**src/rtl/mul_mod2nm1_seq.sv**
```systemverilog
// Sequential multiplier P = A*B mod (2^width - 1), single-zero result, one B bit per cycle (MSB first).
// Latency: OutValid rises width+1 edges after acceptance (1 edge with MULMOD_EARLY_EXIT_EN on trivial operands).
// Backpressure: InReady only in IDLE; DONE holds OutValid/P stable until OutReady.
// Ports: CLK, RST (async, active-high), bus (mul_mod2nm1_seq_if.slave).
// Optional build macro: MULMOD_EARLY_EXIT_EN skips the bit-serial loop when A or B is a zero encoding.

package lau_pkg;
    typedef enum logic {FAST, SMALL} speed_t;
endpackage

// Combinational end-around-carry adder mod (2^width - 1), result never all-ones.
// FAST precomputes a+b and a+b+1 and selects; SMALL feeds the carry back in series.
module AddMod2Nm1s0 #(
    parameter int              width = 8,
    parameter lau_pkg::speed_t speed = lau_pkg::FAST
) (
    input  logic [width-1:0] A,
    input  logic [width-1:0] B,
    output logic [width-1:0] S
);
    logic [width:0]   s0;
    logic [width-1:0] raw;

    assign s0 = {1'b0, A} + {1'b0, B};

    generate
        if (speed == lau_pkg::FAST) begin : g_fast
            logic [width:0] s1;
            assign s1  = s0 + (width+1)'(1);
            // a+b >= 2^width-1 exactly when a+b+1 carries out
            assign raw = s1[width] ? s1[width-1:0] : s0[width-1:0];
        end else begin : g_small
            assign raw = s0[width-1:0] + {{(width-1){1'b0}}, s0[width]};
        end
    endgenerate

    // fold the all-ones encoding of zero onto 0
    assign S = (&raw) ? '0 : raw;
endmodule

module mul_mod2nm1_seq #(
    parameter int              width = 8,
    parameter lau_pkg::speed_t speed = lau_pkg::FAST
) (
    input  logic                  CLK,
    input  logic                  RST,
    mul_mod2nm1_seq_if.slave      bus
);
    localparam int CW = (width > 2) ? $clog2(width) : 1;

    typedef enum logic [1:0] {IDLE, BUSY, DONE} state_t;

    state_t           state_q, state_d;
    logic [width-1:0] acc, a_reg, b_reg;
    logic [CW-1:0]    cnt;
    logic [width-1:0] rot, addend, sum;
    logic             accept;
    logic             skip;

    assign accept = (state_q == IDLE) && bus.InValid;

`ifdef MULMOD_EARLY_EXIT_EN
    // a zero (0 or all-ones) operand makes the product 0 without iterating
    assign skip = (bus.A == '0) || (&bus.A) || (bus.B == '0) || (&bus.B);
`else
    assign skip = 1'b0;
`endif

    // acc is never all-ones, so the rotate (x2 mod 2^width-1) never is either
    assign rot    = {acc[width-2:0], acc[width-1]};
    assign addend = b_reg[cnt] ? a_reg : '0;

    AddMod2Nm1s0 #(
        .width (width),
        .speed (speed)
    ) u_add (
        .A (rot),
        .B (addend),
        .S (sum)
    );

    always_ff @(posedge CLK or posedge RST) begin
        if (RST) begin
            state_q <= IDLE;
        end else begin
            state_q <= state_d;
        end
    end

    always_comb begin
        state_d = state_q;
        case (state_q)
            IDLE: if (bus.InValid) state_d = skip ? DONE : BUSY;
            BUSY: if (cnt == '0) state_d = DONE;
            DONE: if (bus.OutReady) state_d = IDLE;
            default: state_d = IDLE;
        endcase
    end

    always_ff @(posedge CLK or posedge RST) begin
        if (RST) begin
            acc   <= '0;
            a_reg <= '0;
            b_reg <= '0;
            cnt   <= '0;
        end else if (accept) begin
            a_reg <= bus.A;
            b_reg <= bus.B;
            acc   <= '0;
            cnt   <= CW'(width - 1);
        end else if (state_q == BUSY) begin
            acc <= sum;
            cnt <= cnt - 1'b1;
        end
    end

    assign bus.InReady  = (state_q == IDLE);
    assign bus.OutValid = (state_q == DONE);
    assign bus.Busy     = (state_q != IDLE);
    assign bus.P        = acc;
endmodule
```
**src/rtl/mul_mod2nm1_seq_if.sv**
```systemverilog
// Handshake bundle for the sequential mod (2^width - 1) multiplier.
// Ports: InValid/InReady/A/B carry the operand pair in; OutValid/OutReady/P
// carry the product out; Busy reports that a product is in flight or held.
interface mul_mod2nm1_seq_if #(
    parameter int width = 8
);
    logic             InValid;
    logic             InReady;
    logic [width-1:0] A;
    logic [width-1:0] B;
    logic             OutValid;
    logic             OutReady;
    logic [width-1:0] P;
    logic             Busy;

    // master: the operand producer / result consumer side
    modport master (
        output InValid, A, B, OutReady,
        input  InReady, OutValid, P, Busy
    );

    // slave: the multiplier itself
    modport slave (
        input  InValid, A, B, OutReady,
        output InReady, OutValid, P, Busy
    );
endinterface

```
**src/flat_wrapper.sv**
```systemverilog
// flat-port wrapper written by rule: the top's interface ports become plain ports
module mul_mod2nm1_seq_flat 
#(
    parameter int              width = 8,
    parameter lau_pkg::speed_t speed = lau_pkg::FAST
)
  (CLK, RST, bus_InValid, bus_A, bus_B, bus_OutReady, bus_InReady, bus_OutValid, bus_P, bus_Busy);
  mul_mod2nm1_seq_if #(.width(width)) bus_i ();
  input  logic CLK;
  input  logic RST;
  input wire logic [$bits(bus_i.InValid)-1:0] bus_InValid;
  input wire logic [$bits(bus_i.A)-1:0] bus_A;
  input wire logic [$bits(bus_i.B)-1:0] bus_B;
  input wire logic [$bits(bus_i.OutReady)-1:0] bus_OutReady;
  output wire logic [$bits(bus_i.InReady)-1:0] bus_InReady;
  output wire logic [$bits(bus_i.OutValid)-1:0] bus_OutValid;
  output wire logic [$bits(bus_i.P)-1:0] bus_P;
  output wire logic [$bits(bus_i.Busy)-1:0] bus_Busy;
  assign bus_i.InValid = bus_InValid;
  assign bus_i.A = bus_A;
  assign bus_i.B = bus_B;
  assign bus_i.OutReady = bus_OutReady;
  assign bus_InReady = bus_i.InReady;
  assign bus_OutValid = bus_i.OutValid;
  assign bus_P = bus_i.P;
  assign bus_Busy = bus_i.Busy;
  mul_mod2nm1_seq #(.width(width), .speed(speed)) u_core (.CLK(CLK), .RST(RST), .bus(bus_i));
endmodule
```
**config.mk**
```make
export PLATFORM = ihp-sg13g2
export DESIGN_NAME = mul_mod2nm1_seq_flat
export DESIGN_NICKNAME = d
export VERILOG_FILES = /design/src/rtl/mul_mod2nm1_seq.sv /design/src/rtl/mul_mod2nm1_seq_if.sv /design/src/flat_wrapper.sv
export SDC_FILE = /design/constraint.sdc
export NUM_CORES = 1
export LEC_CHECK = 0
export BUFFER_PORTS_ARGS = -buffer_cell sg13g2_buf_2
export CAP_MARGIN = 25
export CORE_MARGIN = 18
export CORE_UTILIZATION = 55
export CTS_CLUSTER_DIAMETER = 40
export DETAILED_ROUTE_END_ITERATION = 10
export HOLD_SLACK_MARGIN = 0.08
export PLACE_DENSITY = 0.77
export SKIP_CTS_REPAIR_TIMING = 1
export SLEW_MARGIN = 20
export SYNTH_ARGS = -nofsm -noshare
export SYNTH_HDL_FRONTEND = slang
export SYNTH_HIERARCHICAL = 1
export SYNTH_SLANG_ARGS = --single-unit
```
**constraint.sdc**
```tcl
create_clock -name CLK -period 5.8 [get_ports CLK]
set_clock_uncertainty 0.15 [all_clocks]
set_input_delay 0.87 -clock CLK [delete_from_list [all_inputs] [get_ports CLK]]
set_output_delay 0.87 -clock CLK [all_outputs]
set_load 0.05 [all_outputs]
```
**ihp-sg13g2_excerpts/config.mk**
```make
# Some lines of ihp-sg13g2/config.mk
# A value set with ?= is a default, which the design's own settings replace.
export DONT_USE_CELLS += \
sg13g2_lgcp_1 \
sg13g2_sighold \
sg13g2_slgcp_1 \
sg13g2_dfrbp_2
export IO_PLACER_V ?= Metal2
export IO_PLACER_H ?= Metal3
export CORE_MARGIN ?= 17.5
export PLACE_DENSITY ?= 0.65
export MIN_ROUTING_LAYER    ?= Metal2
export MAX_ROUTING_LAYER    ?= Metal5
```
**ihp-sg13g2_excerpts/tech.lef**
```lef
# Some lines of ihp-sg13g2/lef/sg13g2_tech.lef
LAYER Metal1
  TYPE ROUTING ;
  DIRECTION HORIZONTAL ;
  PITCH 0.42 ;
  WIDTH 0.16 ;
END Metal1
LAYER Metal2
  TYPE ROUTING ;
  DIRECTION VERTICAL ;
  PITCH 0.48 ;
  WIDTH 0.20 ;
END Metal2
LAYER Metal3
  TYPE ROUTING ;
  DIRECTION HORIZONTAL ;
  PITCH 0.42 ;
  WIDTH 0.20 ;
END Metal3
LAYER Metal4
  TYPE ROUTING ;
  DIRECTION VERTICAL ;
  PITCH 0.48 ;
  WIDTH 0.20 ;
END Metal4
LAYER Metal5
  TYPE ROUTING ;
  DIRECTION HORIZONTAL ;
  PITCH 0.42 ;
  WIDTH 0.20 ;
END Metal5
# Some lines of ihp-sg13g2/lef/sg13g2_stdcell.lef
SITE CoreSite
  CLASS CORE ;
  SIZE 0.48 BY 3.78 ;
END CoreSite
```
**ihp-sg13g2_excerpts/setRC.tcl**
```tcl
# Some lines of ihp-sg13g2/setRC.tcl
# Resistance in kohm and capacitance in pF, per um of wire. Final timing uses extracted values instead.
set_layer_rc -layer Metal2 -resistance 2.53519E-03 -capacitance 1.69121E-04
set_layer_rc -layer Metal3 -resistance 1.54329E-03 -capacitance 1.82832E-04
set_layer_rc -layer Metal4 -resistance 6.31424E-04 -capacitance 1.66454E-04
set_layer_rc -layer Metal5 -resistance 6.84051E-04 -capacitance 8.57431E-05
set_wire_rc -signal -resistance 2.07259E-03 -capacitance 1.73072E-04
set_wire_rc -clock -resistance 2.48603E-03 -capacitance 1.44812E-04
```
**ihp-sg13g2_excerpts/cells.lib**
```liberty
/* Parts of the Liberty data used for synthesis and timing (excerpt, values as in the source). It
   holds, for a selection of cell families, the type with the most total area after synthesis of the
   first run. Some cells of the worst setup path after synthesis of the first run are included. Some
   of that path's arcs have their delay table, with only the index points near the path's slews and
   loads. Where several tables fit an arc's edges, the slowest sets its delay; tables that set no
   delay on this path are left out. Everything else is left out. */
/* ihp-sg13g2/lib/sg13g2_stdcell_typ_1p20V_25C.lib */
library (sg13g2_stdcell_typ_1p20V_25C) {
  delay_model : table_lookup;
  capacitive_load_unit (1,pf);
  leakage_power_unit : "1pW";
  time_unit : "1ns";
  voltage_unit : "1V";
  input_threshold_pct_fall : 50;
  input_threshold_pct_rise : 50;
  nom_temperature : 25;
  nom_voltage : 1.2;
  output_threshold_pct_fall : 50;
  output_threshold_pct_rise : 50;
  slew_lower_threshold_pct_fall : 20;
  slew_lower_threshold_pct_rise : 20;
  slew_upper_threshold_pct_fall : 80;
  slew_upper_threshold_pct_rise : 80;
  operating_conditions (sg13g2_stdcell_typ_1p20V_25C) {
    process : 1;
    temperature : 25;
    voltage : 1.2;
  }
  lu_table_template (TIMING_DELAY_7x7ds1) {
    variable_1 : input_net_transition;
    variable_2 : total_output_net_capacitance;
  }
  cell (sg13g2_a21o_1) {
    area : 12.7008;
    pin (X) {
      direction : "output";
      function : "((A1*A2)+B1)";
      timing () {
        related_pin : "A1";
        timing_sense : positive_unate;
        timing_type : combinational;
        when : "!B1";
        cell_rise (TIMING_DELAY_7x7ds1) {
          index_1 ("0.0186, 0.0966");
          index_2 ("0.001, 0.0234");
          values ( \
            "0.0807687, 0.15146", \
            "0.116643, 0.187459" \
          );
        }
      }
    }
    pin (A1) {
      direction : "input";
      capacitance : 0.00271758;
      rise_capacitance : 0.00270998;
      fall_capacitance : 0.00272519;
    }
    pin (A2) {
      direction : "input";
      capacitance : 0.00280734;
      rise_capacitance : 0.00285139;
      fall_capacitance : 0.00276328;
    }
    pin (B1) {
      direction : "input";
      capacitance : 0.00263163;
      rise_capacitance : 0.00269596;
      fall_capacitance : 0.00256731;
    }
  }
  cell (sg13g2_a21oi_1) {
    area : 9.072;
    cell_leakage_power : 114.477;
    pin (Y) {
      direction : "output";
      function : "!((A1*A2)+B1)";
    }
    pin (A1) {
      direction : "input";
      capacitance : 0.00301392;
      rise_capacitance : 0.00298592;
      fall_capacitance : 0.00304192;
    }
    pin (A2) {
      direction : "input";
      capacitance : 0.00304949;
      rise_capacitance : 0.00309582;
      fall_capacitance : 0.00300316;
    }
    pin (B1) {
      direction : "input";
      capacitance : 0.00287829;
      rise_capacitance : 0.0029488;
      fall_capacitance : 0.00280779;
    }
  }
  cell (sg13g2_buf_8) {
    area : 23.5872;
    pin (X) {
      direction : "output";
      function : "A";
      timing () {
        related_pin : "A";
        timing_sense : positive_unate;
        timing_type : combinational;
        cell_fall (TIMING_DELAY_7x7ds1) {
          index_1 ("0.0186, 0.0966");
          index_2 ("0.001, 0.1872");
          values ( \
            "0.0630408, 0.128584", \
            "0.100198, 0.166951" \
          );
        }
      }
    }
    pin (A) {
      direction : "input";
      capacitance : 0.00856578;
      rise_capacitance : 0.00870885;
      fall_capacitance : 0.00842272;
    }
  }
  cell (sg13g2_dfrbpq_1) {
    area : 48.9888;
    cell_leakage_power : 510.516;
    pin (Q) {
      direction : "output";
      function : "IQ";
      timing () {
        related_pin : "CLK";
        timing_sense : non_unate;
        timing_type : rising_edge;
        cell_rise (TIMING_DELAY_7x7ds1) {
          index_1 ("0.0186, 0.0966");
          index_2 ("0.001, 0.0234");
          values ( \
            "0.156312, 0.221556", \
            "0.193883, 0.259702" \
          );
        }
      }
    }
    pin (CLK) {
      direction : "input";
      capacitance : 0.00276968;
      rise_capacitance : 0.00296935;
      fall_capacitance : 0.00253673;
    }
    pin (D) {
      direction : "input";
      capacitance : 0.00141962;
      rise_capacitance : 0.00140953;
      fall_capacitance : 0.00142972;
    }
    pin (RESET_B) {
      direction : "input";
      capacitance : 0.00508666;
      rise_capacitance : 0.00509659;
      fall_capacitance : 0.00507838;
    }
    ff (IQ,IQN) {
      clear : "RESET_B'";
      clocked_on : "CLK";
      next_state : "D";
    }
  }
  cell (sg13g2_mux2_1) {
    area : 18.144;
    cell_leakage_power : 246.339;
    pin (X) {
      direction : "output";
      function : "(!S*A0)+(S*A1)";
    }
    pin (A0) {
      direction : "input";
      capacitance : 0.00278055;
      rise_capacitance : 0.00282301;
      fall_capacitance : 0.00273808;
    }
    pin (A1) {
      direction : "input";
      capacitance : 0.00288461;
      rise_capacitance : 0.0029269;
      fall_capacitance : 0.00284232;
    }
    pin (S) {
      direction : "input";
      capacitance : 0.00505031;
      rise_capacitance : 0.00509659;
      fall_capacitance : 0.00500403;
    }
  }
  cell (sg13g2_nand2_1) {
    area : 7.2576;
    cell_leakage_power : 81.2456;
    pin (Y) {
      direction : "output";
      function : "!(A*B)";
    }
    pin (A) {
      direction : "input";
      capacitance : 0.00288593;
      rise_capacitance : 0.00292764;
      fall_capacitance : 0.00284422;
    }
    pin (B) {
      direction : "input";
      capacitance : 0.00297812;
      rise_capacitance : 0.00309603;
      fall_capacitance : 0.0028602;
    }
  }
  cell (sg13g2_nor3_1) {
    area : 9.072;
    pin (Y) {
      direction : "output";
      function : "!(A+B+C)";
      timing () {
        related_pin : "A";
        timing_sense : negative_unate;
        timing_type : combinational;
        cell_fall (TIMING_DELAY_7x7ds1) {
          index_1 ("0.0966, 0.174, 0.3294, 0.6408");
          index_2 ("0.001, 0.0234, 0.039");
          values ( \
            "0.0590057, 0.125673, 0.161481", \
            "0.0774816, 0.161785, 0.203353", \
            "0.102843, 0.216692, 0.26917", \
            "0.136892, 0.296937, 0.368279" \
          );
        }
      }
    }
    pin (A) {
      direction : "input";
      capacitance : 0.00301098;
      rise_capacitance : 0.00297013;
      fall_capacitance : 0.00305182;
    }
    pin (B) {
      direction : "input";
      capacitance : 0.00302226;
      rise_capacitance : 0.00301265;
      fall_capacitance : 0.00303188;
    }
    pin (C) {
      direction : "input";
      capacitance : 0.00289876;
      rise_capacitance : 0.00297618;
      fall_capacitance : 0.00282134;
    }
  }
  cell (sg13g2_o21ai_1) {
    area : 9.072;
    cell_leakage_power : 126.64;
    pin (Y) {
      direction : "output";
      function : "!((A1+A2)*B1)";
      timing () {
        related_pin : "A1";
        timing_sense : negative_unate;
        timing_type : combinational;
        cell_fall (TIMING_DELAY_7x7ds1) {
          index_1 ("0.0186, 0.0966");
          index_2 ("0.001, 0.0234");
          values ( \
            "0.0463427, 0.141384", \
            "0.0732122, 0.176555" \
          );
        }
      }
    }
    pin (A1) {
      direction : "input";
      capacitance : 0.00337155;
      rise_capacitance : 0.00346418;
      fall_capacitance : 0.00327892;
    }
    pin (A2) {
      direction : "input";
      capacitance : 0.0033406;
      rise_capacitance : 0.00352754;
      fall_capacitance : 0.00315366;
    }
    pin (B1) {
      direction : "input";
      capacitance : 0.00320963;
      rise_capacitance : 0.00329962;
      fall_capacitance : 0.00311964;
    }
  }
}
```
# Word-level counts from Yosys, hierarchy flattened

Cells that the tools add are included.

Flip-flop bits (word level): 29
Bits of input ports: 20
Output and inout bits: 11
Logic and storage cells: 34

$add $sub $neg: 3
Order comparisons: 1
Equal/unequal tests: 5
Muxes and demuxes: 13
Reduce and logical (&&, ||, !) cells: 7

Operators with widths:

| kind                | count |
|---|---|
| $mux 8              | 5 |
| $add 8x8->9         | 1 |
| $add 9x1->9 const B | 1 |
| $reduce_and 8->1    | 1 |
| $mux 2              | 3 |
| $mux 3              | 2 |
| $pmux 2 s3          | 1 |
| $lt 3x4->1 const B  | 1 |
| $ne 2x2->1 const B  | 2 |
| $reduce_bool 2->1   | 2 |
| $bmux 1 s3          | 1 |
| $logic_not 3->1     | 1 |
| $reduce_and 3->1    | 1 |
| $sub 3x1->3 const B | 1 |
| $eq 2x1->1 const B  | 1 |
| $eq 2x2->1 const B  | 1 |
| $logic_not 2->1     | 1 |
| $ne 2x1->1 const B  | 1 |
| $logic_and 1x1->1   | 1 |
| $mux 1              | 1 |

# Longest topological paths before layout

Gate-level depths: netlist of the first run.

Depth after elaboration: 10
Gate-level depth with buffers: 17
Mapped depth without buffers: 14

# Modules after synthesis

Netlist of the first run, hierarchy kept.

By module, submodules not included:

| module          | instances | cells an instance | area an instance (µm²) | sequential area each (µm²) |
|---|---|---|---|---|
| mul_mod2nm1_seq | 1         | 125               | 2,501.9                | 1,420.7 |
| AddMod2Nm1s0    | 1         | 141               | 1,455.0                | 0.0 |

# Worst setup path before layout of the first run

OpenSTA, ideal clock, no wires.

Path kind: register to register
Start point: register u_core.cnt[0]
End point: register u_core.acc[2] (netlist: u_core/bus.P[2])
Setup time: 0.121 ns
Arrival: 2.175 ns
Data required time: 5.529 ns
Slack: 3.353 ns
Stages on the path, launching flop included: 18
Path buffers: 3
Clock period less this slack: 2.447 ns
Cells stage by stage: dfrbpq_1 -> buf_8 -> mux2_1 -> a22oi_1 -> buf_2 -> a21oi_1 -> buf_8 -> and2_1 -> a221oi_1 -> a21o_2 -> nand3_1 -> mux2_2 -> a21o_1 -> o21ai_1 -> nor4_2 -> nor3_1 -> nand2_1 -> o21ai_1

Word-level cells in the longest chain between the ends: 10

RTL lines:

| item                           | RTL line               | RTL |
|---|---|---|
| start: declaration             | mul_mod2nm1_seq.sv:55  | `logic [CW-1:0] cnt;` |
| start signal: assignment       | mul_mod2nm1_seq.sv:110 | `cnt <= CW'(width - 1);` |
| start signal: assignment       | mul_mod2nm1_seq.sv:113 | `cnt <= cnt - 1'b1;` |
| $bmux 1 s3 *                   | mul_mod2nm1_seq.sv:71  | `assign addend = b_reg[cnt] ? a_reg : '0;` |
| $mux 1 (not written as such) * | mul_mod2nm1_seq.sv:71  |  |
| $mux 8 *                       | mul_mod2nm1_seq.sv:71  |  |
| named net u_core.addend[0]     | mul_mod2nm1_seq.sv:56  | `logic [width-1:0] rot, addend, sum;` |
| $add 8x8->9 *                  | mul_mod2nm1_seq.sv:24  | `assign s0 = {1'b0, A} + {1'b0, B};` |
| $add 9x1->9                    | mul_mod2nm1_seq.sv:29  | `assign s1 = s0 + (width+1)'(1);` |
| $mux 8 *                       | mul_mod2nm1_seq.sv:31  | `assign raw = s1[width] ? s1[width-1:0] : s0[width-1:0];` |
| $reduce_and 8->1               | mul_mod2nm1_seq.sv:38  | `assign S = (&raw) ? '0 : raw;` |
| $mux 8 *                       | mul_mod2nm1_seq.sv:38  |  |
| named net u_core.sum[2]        | mul_mod2nm1_seq.sv:56  |  |
| $mux 8 *                       | mul_mod2nm1_seq.sv:111 | `end else if (state_q == BUSY) begin` |
| $mux 8 *                       | mul_mod2nm1_seq.sv:106 | `end else if (accept) begin` |
| end signal: assignment         | mul_mod2nm1_seq.sv:112 | `acc <= sum;` |
| end: declaration               | mul_mod2nm1_seq.sv:54  | `logic [width-1:0] acc, a_reg, b_reg;` |

Mark *: on every way through the listed nets, which the timed path passes. The rest lies on a longest branch. The select of a mux whose other input is x is not followed.
A chain may end at the register's enable or synchronous reset.

# Worst setup path after layout of the first run

Same ends and word-level chain as after synthesis.

# Use of the excerpt's cells after synthesis of the first run

Instances and area:

| library cell     | count | area of all instances (µm²) |
|---|---|---|
| dfrbpq_1         | 29    | 1,420.7 |
| mux2_1           | 20    | 362.9 |
| nand2_1          | 34    | 246.8 |
| a21oi_1          | 25    | 226.8 |
| o21ai_1          | 24    | 217.7 |
| nor3_1           | 12    | 108.9 |
| buf_8            | 4     | 94.3 |
| a21o_1           | 6     | 76.2 |
| other types (24) | 112   | 1,202.7 |
| total            | 266   | 3,957.0 |

# Worst setup path after synthesis of the first run, arc by arc

OpenSTA, ideal clock, no wires.

Path kind: register to register
Launch clock arrival: 0.0000 ns

Arcs:

| library cell | timing arc | edges        | input transition (ns) | fanout | output load (pF) | cell delay (ns) | arrival at the output (ns) |
|---|---|---|---|---|---|---|---|
| dfrbpq_1     | CLK to Q   | rise to rise | 0.0000                | 1      | 0.0087           | 0.1698          | 0.1698 |
| buf_8        | A to X     | rise to rise | 0.0467                | 8      | 0.0269           | 0.0797          | 0.2494 |
| mux2_1       | S to X     | rise to fall | 0.0281                | 1      | 0.0030           | 0.1487          | 0.3982 |
| a22oi_1      | A2 to Y    | fall to rise | 0.0355                | 1      | 0.0027           | 0.0777          | 0.4758 |
| buf_2        | A to X     | rise to rise | 0.0651                | 8      | 0.0248           | 0.1151          | 0.5909 |
| a21oi_1      | A2 to Y    | rise to fall | 0.0624                | 1      | 0.0084           | 0.0928          | 0.6837 |
| buf_8        | A to X     | fall to fall | 0.0741                | 9      | 0.0275           | 0.0989          | 0.7827 |
| and2_1       | B to X     | fall to fall | 0.0277                | 2      | 0.0057           | 0.0774          | 0.8601 |
| a221oi_1     | B2 to Y    | fall to rise | 0.0291                | 2      | 0.0060           | 0.1560          | 1.0161 |
| a21o_2       | A2 to X    | rise to rise | 0.1502                | 4      | 0.0112           | 0.1594          | 1.1755 |
| nand3_1      | A to Y     | rise to fall | 0.0430                | 3      | 0.0156           | 0.1429          | 1.3184 |
| mux2_2       | S to X     | fall to rise | 0.1518                | 4      | 0.0115           | 0.1938          | 1.5122 |
| a21o_1       | A1 to X    | rise to rise | 0.0452                | 3      | 0.0104           | 0.1227          | 1.6349 |
| o21ai_1      | A1 to Y    | rise to fall | 0.0588                | 3      | 0.0120           | 0.1088          | 1.7437 |
| nor4_2       | A to Y     | fall to rise | 0.1024                | 7      | 0.0208           | 0.2568          | 2.0005 |
| nor3_1       | A to Y     | rise to fall | 0.2355                | 1      | 0.0028           | 0.0954          | 2.0959 |
| nand2_1      | A to Y     | fall to rise | 0.0637                | 1      | 0.0033           | 0.0427          | 2.1386 |
| o21ai_1      | B1 to Y    | rise to fall | 0.0344                | 1      | 0.0014           | 0.0366          | 2.1752 |

Arrival: 2.1752 ns
Data required time: 5.5287 ns
Slack: 3.3535 ns

==> results of run 1 <==
## path summary, 6_finish.rpt
kind | from | end | cells past startpoint
worst max register to register | u_core/cnt[0]$_DFFE_PP0P_ | u_core/bus.P[2]$_DFFE_PP0P_ | 14
worst min register to register | u_core/bus.P[4]$_DFFE_PP0P_ | u_core/bus.P[4]$_DFFE_PP0P_ | 2
max in group asynchronous | RST | u_core/bus.P[6]$_DFFE_PP0P_ | 4
min in group asynchronous | RST | u_core/b_reg[5]$_DFFE_PP0P_ | 2
worst max-delay path | u_core/cnt[0]$_DFFE_PP0P_ | u_core/bus.P[2]$_DFFE_PP0P_ | 14
worst min-delay path | u_core/bus.P[4]$_DFFE_PP0P_ | u_core/bus.P[4]$_DFFE_PP0P_ | 2
## cell usage after synthesis (all sizes together) (6+ instances only)
master and number:
inv 18, nand3 7, xor2 7, a21o 7, dfrbpq 29, o21ai 24
buf 11, nand2b 7, nor3 12, or2 6, a21oi 26, mux2 23
nor2 14, nor2b 6, nand2 34, a22oi 6
## critical path, stage by stage, from the launching register on
cell      delay (ns)
dfrbpq_1        0.26
mux2_1          0.20
a22oi_1         0.27
a21oi_1         0.30
a221oi_1        0.26
a21oi_2         0.10
a22oi_1         0.15
nand3_1         0.22
mux2_2          0.21
a21o_1          0.14
o21ai_1         0.13
nor4_2          0.33
nor3_1          0.13
nand2_1         0.06
o21ai_1         0.05
## logic make-up (layout without fill, tap and decap cells)
| family | after synthesis | after routing | synth area share |
|---|---|---|---|
| flops | 29 | 29 | 0.359 |
| mux | 23 | 23 | 0.107 |
| xor+xnor | 12 | 12 | 0.0440 |
| buf+inv | 29 | 72 | 0.0821 |
| simple gates | 107 | 107 | 0.242 |
| compound gates | 66 | 66 | 0.166 |
## metrics by stage
step | worst slack, ns | instance area [um^2] | std cells
2_1_floorplan | 3.35 | 3960 | 266
6_report | 2.71 | 4240 | 309
5_1_grt | 2.51 | 4240 | 309
3_3_place_gp | 2.98 | 4090 | 297
4_1_cts | 2.82 | 4240 | 309
3_5_place_dp | 2.82 | 4090 | 297
## layout make-up
cell class / instances / area [um^2] / area share
clock buffers: 9 / 131 / 0.0308
multi-input cells: 208 / 2210 / 0.522
flip-flops and latches: 29 / 1420 / 0.335
inverters: 18 / 98.0 / 0.0231
repair buffers: 42 / 359 / 0.0848
clock inverters: 3 / 16.3 / 0.00385
## routing by layer
metal   wire [um]  GRT usage  share of wire
Metal2       3890      0.196           0.53
Metal3       3270      0.110           0.44
Metal4        231          0          0.031
Metal5          0          0              0
==> summary.md, run 1 <==
| Metric | Value |
|---|---|
| TritonCTS clock tree | done |
| Post-DRT Antenna Nets | 0 |
| Most frequent cells in the layout | 34 x nand2_1, 30 x buf_2, 29 x dfrbpq_1 |
| IO Count | 31 |
| Tap cells | 0 |
| Tot GR Track Use | 0.0740 |
| Ranking of synthesized cells by area | dfrbpq_1 36%, mux2_1 9.2%, nand2_1 6.2% |
| Core Util, Final | 0.603 |
| Critical Path AT | 3.03 ns |
| Critical path class | flop to flop |
| Number of buffers created by CTS | 9 |
| Initial core utilization | 0.563 |
| Seq/Total Area, Yosys | 0.359 |
| DRC viols | 0 |
| Post-synth top area cell | dfrbpq_1 |
| Critical Path End Type | flop |
| Max Fclk | 324 MHz |
| Clk sinks | 29 |
| Layout Nets | 328 |
| H-tree levels | 3 |
| Area of the mapped netlist | 0.00396 mm^2 |
| Die Width | 121 um |
| 1st-pass router iterations | 4 |
| Largest net degree at the start of global routing | 9 |
| Die Y | 121 um |
| Synth Register Bits | 29 |
| Slew HR | 0.855 |
| Worst path required time | 5.74 ns |
| Synth Instances | 266 |
| Worst-path clk slew | 0.04 ns |
| Global route overflow | 0 |
| Antenna diodes | 0 |
| Min Tclk post-route | 3.09 ns |
| CTS Buffer Depth | 2 |
| Synth unique cells | 32 |
| Area share of the largest cell type after synthesis | 0.359 |
| # port buffers | 30 |
| Core Area | 0.00703 mm^2 |
| Routability cong. | 0.508 |
| Pins Over Slew Limit | 0 |
| DR iter-0 viols | 157 |
| Layout cell share with drive strength beyond 1 | 0.152 |
| Final setup vio count | 0 |
| Clk Tree Root Cell | buf_4 |
| Synth warn | 5 |
| Top FF cell, synth | dfrbpq_1 |
| Global-route wire length before repair | 11,800 um |
| Initial antenna violation count | 0 |
| R2r setup slk | 2.71 ns |
| Worst skew pair latency | 0.22 ns |
| Final Hold Vio Count | 0 |
| Routed WL | 7380 um |
| Critical Path Fanout Max | 8 |
| Filler cell count | 363 |
| Hold slack | 0.148 ns |
| Routed length per instance | 23.9 um |
| Max-fanout violation count | 0 |
| Number of global-route vias before repair | 1,907 |
| Via density | 6.45 |
| Most common cell after layout, fill and taps aside | nand2_1 |
| Hold WC Path Type | flop to flop |
| Crit path launch type | flop |
| RSZ-0062 raised after global routing | false |
| Synthesized net count | 286 |
| Worst-Margin Slew | 0.363 ns |
| DR vias | 1,994 |
| Row cnt | 22 |
| Final worst path period share | 0.532 |
| Status | completed |
| Synthesis-to-finish area growth | 7.06% |
| TNS Setup | 0 ns |
| Die area | 0.0146 mm^2 |
| Mean Syn Cell Area | 14.9 um^2 |
| Max_cap viols | 0 |
| DPL Wire Length | 5850 um |
Power of run 1 is not shown: default switching activity piles up to over one toggle a cycle in this logic, so the estimate is an artifact.
==> inputs of run 2 (changes only) <==
Settings changed: ABC_AREA set to 1, CORE_UTILIZATION 55 to 51.
Clock period 5.8 ns to 2.83 ns, I/O delays scaled along.
==> run 2 against run 1 <==
Cell count fell by 2.3%. Clock-buffer cell count is the same. Design area shrank 9.1%. Non-clock buffer count is 13 higher. Highest routed layer is now Metal5.
==> summary.md, run 2 <==
| Metric | Value |
|---|---|
| Die area | 0.0134 mm^2 (-8.0%) |
| Worst path required time | 2.77 ns (-2.97 ns) |
| Tot GR Track Use | 0.0620 (-0.0120) |
| Routed length per instance | 19.6 um (-18%) |
| Final worst path period share | 0.955 (+0.423) |
| Post-synth top area cell | dfrbpq_1 |
| Most frequent cells in the layout | 41 x nand2_1, 37 x inv_1, 30 x buf_2 |
| Post-DRT Antenna Nets | 0 (unchanged) |
| 1st-pass router iterations | 5 (+1) |
| Die Width | 116 um (-4.1%) |
| Min Tclk post-route | 2.70 ns (-0.385 ns) |
| DRC viols | 0 (unchanged) |
| Layout cell share with drive strength beyond 1 | 0.238 (+0.0863) |
| Placed Instances | 275 (-7.4%) |
| Max_cap viols | 0 (unchanged) |
| Synthesized net count | 259 (-9.4%) |
| Metal4 usage | 0 (unchanged) |
| Synthesis-to-finish area growth | 18.3% |
| Critical Path AT | 2.64 ns (-0.39 ns) |
| Routability cong. | 0.470 (-7.6%) |
| Ranking of synthesized cells by area | dfrbpq_1 44%, nand2_1 11%, inv_1 6.0% |
| Critical Path Fanout Max | 8 (unchanged) |
| Crit path cell chain | nor2_1 -> nor3_1 -> nor2_2 -> a21oi_2 -> nand2_2 -> nand2_2 -> nand2_1 -> xor2_1 -> nor3_2 -> nand2_2 -> nor2_2 -> nor2b_2 -> nor2b_2 -> nand2_2 -> nand2_2 -> buf_1 -> nand4_1 -> nand2_1 -> nand3_1 -> nor2b_2 -> nor2b_1 -> nand2_1 -> o21ai_1 |
| Final worst setup slack | 0.127 ns (-2.59 ns) |
| Synth warn | 5 (unchanged) |
| Slew HR | 0.912 (+0.0571) |
| Worst path top cell family by delay | simple AND/OR/NAND/NOR gates |
| DR iter-0 viols | 66 (-58%) |
| Number of buffers created by CTS | 9 (unchanged) |
| # port buffers | 30 (unchanged) |
| Final Hold Vio Count | 0 (unchanged) |
| Area of the mapped netlist | 0.00326 mm^2 (-18%) |
| Most common cell after layout, fill and taps aside | nand2_1 |
| Post-synth top cells | 48 x nand2_1, 36 x inv_1, 29 x dfrbpq_1, 21 x a21oi_1, 21 x nor2_1 |
| DR vias | 1,636 (-18%) |
| Routed WL | 5930 um (-20%) |
| Count leader, synth | nand2_1 |
| Row cnt | 20 (-9.1%) |
| Worst path slowest cell | dfrbpq_2 |
| Synth Register Bits | 29 (unchanged) |
| Hold WC Path Type | flop to flop |
| Die Y | 116 um (-4.1%) |
| Max Fclk | 370 MHz (+14%) |
| Global route overflow | 0 (unchanged) |
| Initial core utilization | 0.544 (-0.0196) |
| Clk Tree Root Cell | buf_4 |
| Synth Instances | 239 (-10%) |
| Synth unique cells | 23 (-28%) |
| IO Count | 31 (unchanged) |
| Mean Syn Cell Area | 13.6 um^2 (-8.5%) |
| TritonCTS clock tree | done |
| Crit path launch type | flop |
| Top FF cell, synth | dfrbpq_1 |
| Global-route wire length before repair | 9220 um (-22%) |
| Worst-path clk slew | 0.04 ns (about the same) |
| H-tree levels | 3 (unchanged) |
| CTS Buffer Depth | 2 (unchanged) |
| Critical Path End Type | flop |
| Max-fanout violation count | 0 (unchanged) |
| Largest net degree at the start of global routing | 9 (unchanged) |
| WP buf/inv | 1 (+1) |
| GRT Metal3 Usage | 0.0937 (-0.0163) |
| Layout Nets | 321 (-2.1%) |
| Worst-Margin Slew | 0.220 ns (-0.143 ns) |
| DPL Wire Length | 4360 um (-26%) |
| Seq/Total Area, Yosys | 0.436 (+0.0774) |
| Via density | 5.42 (-16%) |
| Core Area | 0.00599 mm^2 (-15%) |
| Area share of the largest cell type after synthesis | 0.436 (+0.0774) |
| Critical path class | flop to flop |
| Metal2 usage | 0.163 (-0.0330) |
| Worst skew pair latency | 0.22 ns (about the same) |
| Largest stage delay, worst path | 0.25 ns (-0.08 ns) |
| Post-Layout Cell Count | 302 (-2.3%) |
| Layer with the highest usage | Metal2 |
| Status | completed |
| Final setup vio count | 0 (unchanged) |
| Crit-path most repeated cell | nand2_2 |
| Pins Over Slew Limit | 0 (unchanged) |
| Tap cells | 0 (unchanged) |
| TNS Setup | 0 ns (unchanged) |
| Clk sinks | 29 (unchanged) |
| Antenna diodes | 0 (unchanged) |
| Initial antenna violation count | 0 (unchanged) |
| Number of global-route vias before repair | 1,559 (-18%) |
| Post-place setup slack | 0.0423 ns (-2.78 ns) |
[run 2: worst paths after layout]
kind	start	cells after the start	slack, ns	end
max	u_core/cnt[2]$_DFFE_PP0P_	23	0.13	u_core/bus.P[0]$_DFFE_PP0P_
min	u_core/a_reg[3]$_DFFE_PP0P_	2	0.14	u_core/a_reg[3]$_DFFE_PP0P_
max reg2reg	u_core/cnt[2]$_DFFE_PP0P_	23	0.13	u_core/bus.P[0]$_DFFE_PP0P_
min reg2reg	u_core/a_reg[3]$_DFFE_PP0P_	2	0.14	u_core/a_reg[3]$_DFFE_PP0P_
max in group asynchronous	RST	4	1.64	u_core/bus.P[0]$_DFFE_PP0P_
min in group asynchronous	RST	2	0.39	u_core/cnt[2]$_DFFE_PP0P_
[run 2: routing by layer]
layer	wire [um]	share of wire	up-vias
Metal3	2520	0.43	27
Metal1	-	-	891
Metal5	22	0.0037	-
Metal2	3250	0.55	716
Metal4	136	0.023	2
[run 2: cells by family (layout without fill, tap and decap cells)]
group	count (synthesis)	in the layout	synth area share
buffers and inverters	40	103	0.0847
XOR/XNOR	9	9	0.0401
AND/OR/NAND/NOR	118	118	0.300
flip-flops	29	29	0.436
AO/OA/AOI/OAI	37	37	0.105
multiplexers	6	6	0.0334
[run 2: final cells by class]
cell class,instances,area [um^2]
fill,329,2140
multi-input combinational,170,1620
sequential,29,1430
timing repair buffer,55,454
inverter,36,203
clock buffer,9,131
clock inverter,3,16.3
[run 2: worst reg2reg max path: cells and delay by family (launching register included)]
| family | cells | stage delay [ns] |
|---|---|---|
| buffers and inverters | 1 | 0.09 |
| AOI/OAI and AO/OA | 2 | 0.18 |
| and+or+nand+nor | 19 | 1.75 |
| DFF | 1 | 0.25 |
| xor gates and xnor gates | 1 | 0.15 |
[run 2: per-stage QoR]
| step | utilization | instance area, um^2 | hold WS, ns |
|---|---|---|---|
| 3_3_place_gp | 0.588 | 3520 | 0.135 |
| 3_5_place_dp | 0.588 | 3520 | 0.137 |
| 5_1_grt | 0.643 | 3850 | 0.172 |
| 2_1_floorplan | - | 3260 | 0.119 |
| 4_1_cts | 0.612 | 3670 | 0.147 |
| 6_report | 0.643 | 3850 | 0.144 |
Power of run 2 is left out for the same reason.
==> inputs of run 3 (changes only) <==
Settings changed: CAP_MARGIN 25 to 20, CORE_UTILIZATION 51 to 55, PLACE_DENSITY 0.77 to 0.79.
Clock period 2.83 ns to 3 ns, I/O delays scaled along.
==> run 3 against run 2 <==
Utilization is 0.69 points lower. Routed wire length down 15%. Via count is 5.7% lower. Cell count down 5.3%. Design area is 4.7% lower. Sequential cell count is the same. Fmax up 0.71%. Critical path depth up 2. Sequential share of layout area rose by 1.7 points. Setup slack gained 0.19 ns. Global-route usage shrank 0.16 points. Die area fell by 5.0%.
==> summary.md, run 3 (same netlist as run 2, synthesis figures left out) <==
| Metric | Value |
|---|---|
| Worst hold start | u_core/b_reg[3]$_DFFE_PP0P_ |
| Worst skew pair latency | 0.22 ns (about the same) |
| # port buffers | 30 (unchanged) |
| Global-route wire length before repair | 8400 um (-8.9%) |
| Clk sinks | 29 (unchanged) |
| Tot GR Track Use | 0.0604 (-0.00163) |
| Most frequent cells in the layout | 47 x nand2_1, 39 x inv_1, 30 x buf_2 |
| Final worst path period share | 0.895 (-0.0605) |
| Die area | 0.0128 mm^2 (-5.0%) |
| IO Count | 31 (unchanged) |
| Hold WC Path Type | flop to flop |
| Max Fclk | 373 MHz (+0.71%) |
| DRC viols | 0 (unchanged) |
| Row cnt | 20 (unchanged) |
| Layout cell share with drive strength beyond 1 | 0.196 (-0.0426) |
| Min Tclk post-route | 2.68 ns (-0.0190 ns) |
| Critical Path Fanout Max | 8 (unchanged) |
| Origin of the worst setup path | u_core/cnt[2]$_DFFE_PP0P_ |
| Critical Path End Type | flop |
| Worst-path clk slew | 0.04 ns (about the same) |
| DR vias | 1,542 (-5.7%) |
| H-tree levels | 3 (unchanged) |
| Initial core utilization | 0.564 (+0.0205) |
| Final Hold Vio Count | 0 (unchanged) |
| Pins Over Slew Limit | 0 (unchanged) |
| Crit-path most repeated cell | nand2_1 |
| Final setup vio count | 0 (unchanged) |
| Placed Instances | 273 (-0.73%) |
| Die Width | 113 um (-2.6%) |
| Status | completed |
| Most common cell after layout, fill and taps aside | nand2_1 |
| Routed length per instance | 17.7 um (-9.8%) |
| Largest stage delay, worst path | 0.22 ns (-0.03 ns) |
| Critical Path AT | 2.62 ns (-0.02 ns) |
| Wire length on Metal2 | 2670 um (-18%) |
| Tap cells | 0 (unchanged) |
| Routed WL | 5070 um (-15%) |
| Post-DRT Antenna Nets | 0 (unchanged) |
| Max_cap viols | 0 (unchanged) |
| Critical R2R Launch | u_core/cnt[2]$_DFFE_PP0P_ |
| Number of buffers created by CTS | 9 (unchanged) |
| Via density | 5.39 (-0.47%) |
| Number of global-route vias before repair | 1,520 (-2.5%) |
| TritonCTS clock tree | done |
| Worst-Margin Slew | 0.249 ns (+0.0284 ns) |
| 1st-pass router iterations | 4 (-1) |
| Die Y | 113 um (-2.6%) |
| Initial antenna violation count | 0 (unchanged) |
| Routed wl Metal3 | 2340 um (-7.0%) |
| Clk Tree Root Cell | buf_4 |
| Antenna diodes | 0 (unchanged) |
| Global route overflow | 0 (unchanged) |
| DPL Wire Length | 3980 um (-8.7%) |
| Synthesis-to-finish area growth | 12.8% |
| Layout Nets | 305 (-5.0%) |
| Worst path required time | 2.94 ns (+0.17 ns) |
| Routability cong. | 0.482 (+2.5%) |
| Max-fanout violation count | 0 (unchanged) |
| CTS Buffer Depth | 2 (unchanged) |
| Post-Layout Cell Count | 286 (-5.3%) |
| Critical path class | flop to flop |
| Worst path slowest cell | dfrbpq_2 |
| Largest net degree at the start of global routing | 9 (unchanged) |
| WL Metal4 | 52 um (-62%) |
| Crit path launch type | flop |
| Slew HR | 0.901 (-0.0113) |
| DR iter-0 viols | 54 (-18%) |
| Core Area | 0.00577 mm^2 (-3.6%) |
## run 3: cell types whose count changed in the layout (fill, tap and decap cells not counted), moves of 2 or more
cell,previous run,this run
nand2_1,41,47
dfrbpq_2,3,1
a21oi_1,17,20
a21oi_2,4,1
dfrbpq_1,26,28
nand2_2,15,9
buf_1,25,9
inv_1,37,39
## run 3: layout make-up
class / instances / area (um^2)
Clock inverter: 3 / 16.3
Clock buffer: 9 / 131
Timing Repair Buffer: 39 / 337
Inverter: 36 / 196
Sequential cell: 29 / 1420
Multi-Input combinational cell: 170 / 1570
Fill cell: 324 / 2100
## run 3: routing by layer
layer / part of all wire / up-vias / global-route usage
Metal5: 0 / - / 0
Metal4: 0.010 / 0 / 0
Metal3: 0.46 / 14 / 0.0993
Metal2: 0.53 / 666 / 0.148
Metal1: - / 862 / -
## run 3: critical path, delay by kind of cell, from the launching register on
kind            cells  cell delay, ns
simple gates       21            1.74
buf+inv             1            0.08
flops               1            0.22
xor+xnor            1            0.17
compound gates      2            0.20
## run 3: final timing paths
check | depth (start not counted) | end | slack (ns)
max in group asynchronous | 3 | u_core/a_reg[7]$_DFFE_PP0P_ | 1.96
max | 25 | u_core/bus.P[7]$_DFFE_PP0P_ | 0.32
min reg2reg | 2 | u_core/b_reg[3]$_DFFE_PP0P_ | 0.14
min in group asynchronous | 2 | u_core/cnt[1]$_DFFE_PP0P_ | 0.42
max reg2reg | 25 | u_core/bus.P[7]$_DFFE_PP0P_ | 0.32
min | 2 | u_core/b_reg[3]$_DFFE_PP0P_ | 0.14
## run 3: metrics by stage
stage	cell area [um^2]	util	hold slack (ns)	TNS [ns]	worst slack, ns
2_1_floorplan	3260	-	0.119	0	0.601
3_3_place_gp	3510	0.608	0.133	0	0.267
3_5_place_dp	3510	0.608	0.135	0	0.239
4_1_cts	3650	0.633	0.145	0	0.223
5_1_grt	3670	0.636	0.160	-0.00198	-0.00198
6_report	3670	0.636	0.143	0	0.316
Power of run 3 is left out for the same reason.
